[src/rtl/uart_program_loader.sv]
// Serial boot loader: an 8N1, 16x-oversampled UART receiver feeding a framed-image
// parser that writes program memory word by word and holds the CPU while loading.
module uart_program_loader #(
  parameter int AB            = 11,
  parameter int DB            = 16,
  parameter int CLKS_PER_TICK = 163
) (
  input  logic          clk,
  input  logic          reset,
  input  logic          rx,
  output logic          pm_we,
  output logic [AB-1:0] pm_addr,
  output logic [DB-1:0] pm_wdata,
  output logic          cpu_hold,
  output logic          done,
  output logic          error
);
  localparam int            TW        = $clog2(CLKS_PER_TICK + 1);
  localparam logic [TW-1:0] TICK_LAST = TW'(CLKS_PER_TICK - 1);
  localparam logic [31:0]   MAX_WORDS = 32'd1 << AB;

  typedef enum logic [1:0] {RX_IDLE, RX_START, RX_DATA, RX_STOP} rx_state_t;
  typedef enum logic [2:0] {
    LD_WAIT, LD_CNT_H, LD_CNT_L, LD_DAT_H, LD_DAT_L, LD_CHK, LD_DONE, LD_ERR
  } ld_state_t;

  rx_state_t rx_state, rx_next;
  ld_state_t ld_state, ld_next;

  logic          rx_meta, rx_s, rx_prev;
  logic [TW-1:0] tick_cnt;
  logic          tick;
  logic [3:0]    os_cnt;
  logic [2:0]    bit_idx;
  logic [7:0]    shreg;

  // byte_valid / frame_err are single-cycle strobes with no ready: the loader
  // accepts whatever the receiver presents on every cycle, there is no stall.
  logic          byte_valid, frame_err;
  logic [7:0]    rx_byte;

  logic [15:0]   cnt;
  logic [7:0]    chk, hi_byte;
  logic          start_load, latch_cnt_h, latch_cnt_l, latch_hi, do_write;
  logic          go_done, go_err;

  assign tick    = (tick_cnt == TICK_LAST);
  assign rx_byte = shreg;

  always_comb begin
    rx_next    = rx_state;
    byte_valid = 1'b0;
    frame_err  = 1'b0;
    case (rx_state)
      RX_IDLE:  if (rx_prev && !rx_s) rx_next = RX_START;
      RX_START: if (tick && os_cnt == 4'd7) rx_next = rx_s ? RX_IDLE : RX_DATA;
      RX_DATA:  if (tick && os_cnt == 4'd15 && bit_idx == 3'd7) rx_next = RX_STOP;
      RX_STOP: begin
        if (tick && os_cnt == 4'd15) begin
          rx_next    = RX_IDLE;
          byte_valid = rx_s;
          frame_err  = !rx_s;
        end
      end
      default:  rx_next = RX_IDLE;
    endcase
  end

  // Tick counter is held in IDLE so bit sampling is phase-aligned to the start edge.
  always_ff @(posedge clk or negedge reset) begin
    if (!reset) begin
      rx_meta  <= 1'b1;
      rx_s     <= 1'b1;
      rx_prev  <= 1'b1;
      rx_state <= RX_IDLE;
      tick_cnt <= '0;
      os_cnt   <= '0;
      bit_idx  <= '0;
      shreg    <= '0;
    end else begin
      rx_meta  <= rx;
      rx_s     <= rx_meta;
      rx_prev  <= rx_s;
      rx_state <= rx_next;
      if (rx_state == RX_IDLE || tick) tick_cnt <= '0;
      else                             tick_cnt <= tick_cnt + TW'(1);
      if (rx_next != rx_state) os_cnt <= '0;
      else if (tick)           os_cnt <= os_cnt + 4'd1;
      if (rx_state == RX_DATA && tick && os_cnt == 4'd15) begin
        shreg   <= {rx_s, shreg[7:1]};
        bit_idx <= bit_idx + 3'd1;
      end
    end
  end

  always_comb begin
    ld_next     = ld_state;
    start_load  = 1'b0;
    latch_cnt_h = 1'b0;
    latch_cnt_l = 1'b0;
    latch_hi    = 1'b0;
    do_write    = 1'b0;
    go_done     = 1'b0;
    go_err      = 1'b0;
    if (frame_err && !(ld_state inside {LD_WAIT, LD_DONE, LD_ERR})) begin
      ld_next = LD_ERR;
      go_err  = 1'b1;
    end else if (byte_valid) begin
      case (ld_state)
        LD_WAIT, LD_DONE, LD_ERR: begin
          if (rx_byte == 8'hA5) begin
            ld_next    = LD_CNT_H;
            start_load = 1'b1;
          end
        end
        LD_CNT_H: begin
          latch_cnt_h = 1'b1;
          ld_next     = LD_CNT_L;
        end
        LD_CNT_L: begin
          latch_cnt_l = 1'b1;
          if ({16'd0, cnt[15:8], rx_byte} > MAX_WORDS) begin
            ld_next = LD_ERR;
            go_err  = 1'b1;
          end else if ({cnt[15:8], rx_byte} == 16'd0) begin
            ld_next = LD_CHK;
          end else begin
            ld_next = LD_DAT_H;
          end
        end
        LD_DAT_H: begin
          latch_hi = 1'b1;
          ld_next  = LD_DAT_L;
        end
        LD_DAT_L: begin
          do_write = 1'b1;
          ld_next  = (cnt == 16'd1) ? LD_CHK : LD_DAT_H;
        end
        LD_CHK: begin
          if (rx_byte == chk) begin
            ld_next = LD_DONE;
            go_done = 1'b1;
          end else begin
            ld_next = LD_ERR;
            go_err  = 1'b1;
          end
        end
        default: ld_next = LD_WAIT;
      endcase
    end
  end

  // Address and count advance on the edge after the write strobe, so pm_addr
  // is stable for the whole pm_we cycle.
  always_ff @(posedge clk or negedge reset) begin
    if (!reset) begin
      ld_state <= LD_WAIT;
      cnt      <= '0;
      chk      <= '0;
      hi_byte  <= '0;
      pm_we    <= 1'b0;
      pm_addr  <= '0;
      pm_wdata <= '0;
      cpu_hold <= 1'b0;
      done     <= 1'b0;
      error    <= 1'b0;
    end else begin
      ld_state <= ld_next;
      pm_we    <= do_write;
      if (pm_we) begin
        pm_addr <= pm_addr + AB'(1);
        cnt     <= cnt - 16'd1;
      end
      if (start_load) begin
        pm_addr  <= '0;
        chk      <= '0;
        cnt      <= '0;
        done     <= 1'b0;
        error    <= 1'b0;
        cpu_hold <= 1'b1;
      end
      if (latch_cnt_h) cnt[15:8] <= rx_byte;
      if (latch_cnt_l) cnt[7:0]  <= rx_byte;
      if (latch_hi)    hi_byte   <= rx_byte;
      if (latch_hi || do_write) chk <= chk ^ rx_byte;
      if (do_write)    pm_wdata  <= DB'({hi_byte, rx_byte});
      if (go_done) begin
        done     <= 1'b1;
        cpu_hold <= 1'b0;
      end
      if (go_err) error <= 1'b1;
    end
  end

endmodule

[config.mk]
export PLATFORM = asap7
export DESIGN_NAME = uart_program_loader
export DESIGN_NICKNAME = d
export VERILOG_FILES = /design/src/rtl/uart_program_loader.sv
export SDC_FILE = /design/constraint.sdc
export NUM_CORES = 1
export LEC_CHECK = 0
export BUFFER_PORTS_ARGS = -buffer_cell BUFx4_ASAP7_75t_R
export CORE_ASPECT_RATIO = 1.25
export CORE_MARGIN = 2
export CORE_UTILIZATION = 54
export CORNER = TC
export DETAILED_ROUTE_END_ITERATION = 12
export GPL_TIMING_DRIVEN = 0
export PLACE_DENSITY = 0.85
export SLEW_MARGIN = 20
export SYNTH_ARGS = -nofsm -noshare
export SYNTH_HDL_FRONTEND = slang
export SYNTH_SLANG_ARGS = --single-unit
[constraint.sdc]
# times in ps, capacitances in fF
create_clock -name clk -period 459 [get_ports clk]
set_input_delay 45.9 -clock clk [delete_from_list [all_inputs] [get_ports clk]]
set_output_delay 45.9 -clock clk [all_outputs]
set_load 10 [all_outputs]
==> results.md <==
- Avg Cell Area, Syn: 0.142 sq um
- DIE AREA: 252 sq um
- Worst skew pair latency: 68 ps
- Startpoint Class: flop
- Tightest Pin Transition: approximately 230 ps
- Async SR Flop Fraction: 100%
- Worst hold path type: input port to async pin
- Worst IR Drop VDD: between 0.002 and 0.0025 V
- Unique masters post-synth: 33
- Cell repeated most along the worst path: OR4x1
- Clk pwr share: 39.7%
- Initial Utilization: 55.6%
- Dpl hpwl: 1080 um
- FF-to-FF End: cnt[9]
- Ys flop type: DFFASRHQNx1
- Syn Inst Count: 533
- Reg2Reg Setup Slack: 76 ps
- Arrival @ worst endpoint: 432 ps
- Net Switching: ~0.13 mW
- Register area share after synthesis: between 40% and 50%
- Multi-input gate area: roughly 35 sq um
- Routed WL: around 1500 um
- Fmax: 2.61 GHz
- Area delta synth->final: 16.2%
- Final Cycle Share: 83.5%
- Post-synth top area share: 47.0%
- Vias in the first global route: 4,987
- Synth top area cells: DFFASRHQNx1 (47%), NAND2x1 (5.8%), OA21x2 (5.6%), INVx1 (3.9%), AND3x1 (3.7%)
- Post-DRT Antenna Nets: 0
- Htree depth: 3
- CTS tree: done
- Clock Skew: 5.98 ps
- TritonRoute pass-1 iters: 4
- Status: complete, no violations
- Sequential share of power: between 40% and 50%
- Critical path's slowest cell: DFFASRHQNx1
- Vert. Die Dim: 17.3 um
- Post-route setup TNS: 0 ps
- CP max FO: 10
- Row count: 48
- Internal power: roughly 0.22 mW
- # DRC: 0
- Layout Utilization: between 60% and 70%
- Setup violations, final: 0
- Global-route wire length before repair: 2400 um
- Clk root buf: BUFx4
- Power per cell area: 4020 nW/um^2
- Antenna cell count: 0
- Worst Reg-to-Reg Cells: 8
- Clock-pin slew on the worst setup and hold paths: 32 ps
- Core area: between 100 and 150 sq um
- Crit-path cells: OR4x1, OR4x1, OR3x1, BUFx6f, AO22x1, BUFx3, AO21x1, AOI22x1
- Mapped Area: 75.9 sq um
- DR iter-0 viols: 108
- Via count: 5,407
- Wire length per cell: 1.90 um
- Final Max Tran Viols: 0
- Tot Pwr: around 0.35 mW
- Routed vias/inst: 6.99
- Final net count: between 600 and 700
- Reg area: 35.6 sq um
- Most frequent cells in the layout: DFFASRHQNx1 (94), TIEHIx1 (94), INVx1 (68)
- Max Root-Sink Buffers: 2
- Leak pwr: 74.4 nW
- I/O pins: 34
- Share of layout cells above drive strength 1: 27.8%
- Crit path launch: os_cnt[1]
- Worst Setup EP: cnt[9]
- Worst Setup End Kind: flop
- Die W: 14.6 um
- Yosys reg bits: 94
- Switch share: 37.4%
- Req. time, crit path: between 500 and 600 ps
- GP Congestion: 0.585
- Post-CTS Setup Inserts: 0
- CTS Buf Count: 9
- GRT overflow: 0
- Largest area contributor in the netlist: DFFASRHQNx1
- RSZ-0062 raised after global routing: no
- Overall Global Routing Usage: 7.05%
- Final Critical Period: 383 ps
- Largest net degree at the start of global routing: 95
- Worst R2R Start: os_cnt[1]
- Comb power frac: 13.1%
- Slowest stage delay, CP: 81 ps
- Relative slew margins: between 20 and 30%
- Clock Sinks: 94
- Synth warn: 1
- Endpoints failing hold: 0
- I/O Buffers: 33
- Layout fillers: 665
- WS Path Type: flop to flop
- Max-cap violations: 0
-- state kept, by name, indices dropped and copies added (netlist names), 4 cells and up --
name and count:
chk 8, cnt 16, hi_byte 8, os_cnt 4, pm_addr 11, pm_wdata 16, rx_byte 8, tick_cnt 8
-- per-layer routing --
layer,vias up,wire [um],global-route usage (%)
M6,0,0,0
M2,3005,494,15.3
M7,-,0,0
M5,0,27,1.68
M3,381,808,15.6
M4,36,139,1.24
M1,1985,-,-
-- worst min path at each step --
stage	from	to	slack [ps]	cells after the start
floorplan	reset	rx_meta	19	0
global route	rx	rx_meta	14	3
finish	reset	pm_addr[10]	11	1
CTS	rx	rx_meta	16	3
global placement	rx_meta	rx_s	47	1
detailed placement	rx_meta	rx_s	49	1
-- worst max-delay path: cells and delay by family, from the launching register on --
kind / cells / cell delay [ps]
AND/OR/NAND/NOR: 3 / 161
AO/OA/AOI/OAI: 3 / 68
flip-flops: 1 / 81
buffers and inverters: 2 / 51
-- power groups by stage --
stage	clock network, mW	registers (mW)	logic [mW]
2_1_floorplan	0	0.170	0.0379
3_3_place_gp	0	0.171	0.0445
3_5_place_dp	0	0.172	0.0455
4_1_cts	0.141	0.167	0.0460
5_1_grt	0.148	0.168	0.0489
6_report	0.141	0.167	0.0463
-- cell usage after synthesis (7+ instances only) --
cell type,n
DFFASRHQNx1,94
AO21x1,23
NAND2x1,50
INVx1,68
OR3x1,32
OR2x2,10
OA21x2,42
AND4x1,13
NOR2x1,13
BUFx2,25
XOR2x2,7
AND3x1,32
AND2x2,29
AOI21x1,9
OR4x1,11
AO32x1,7
OAI21x1,16
XNOR2x2,15
-- area by class of cell --
cell class	count	area share, %
Inverter	68	3.37
Tap cell	96	3.18
Buffer	27	2.33
Sequential cell	94	40.4
Timing Repair Buffer	35	3.99
Clock buffer	9	1.04
Clock inverter	7	1.12
Multi-Input combinational cell	343	39.9
Tie cell	94	4.66
-- cell families (layout without fill, tap and decap cells) --
group	count (synthesis)	after routing	share of synthesized area, %
other	1	94	0.0576
buffers and inverters	95	146	6.63
flip-flops	94	94	47.0
AND/OR/NAND/NOR	202	202	24.4
XOR/XNOR	22	22	4.65
AO/OA/AOI/OAI	119	119	17.3
-- stage by stage --
step | hold slack (ps) | setup slack, ps | instances | area [sq um]
detailed placement | 49.2 | 82.3 | 755 | 86.1
global route | 14.3 | 65.4 | 773 | 88.2
global placement | 47.4 | 84.9 | 755 | 86.1
CTS | 16.0 | 80.1 | 773 | 88.2
finish | 11.4 | 75.7 | 773 | 88.2
floorplan | 19.2 | 99.4 | 626 | 79.9
-- repair_timing --
action,4_1_cts,5_1_grt
resized for setup,0,0
hold buffers,2,0
endpoints found under the hold margin,1,0
No activity file was read; power rests on OpenSTA's default activity.
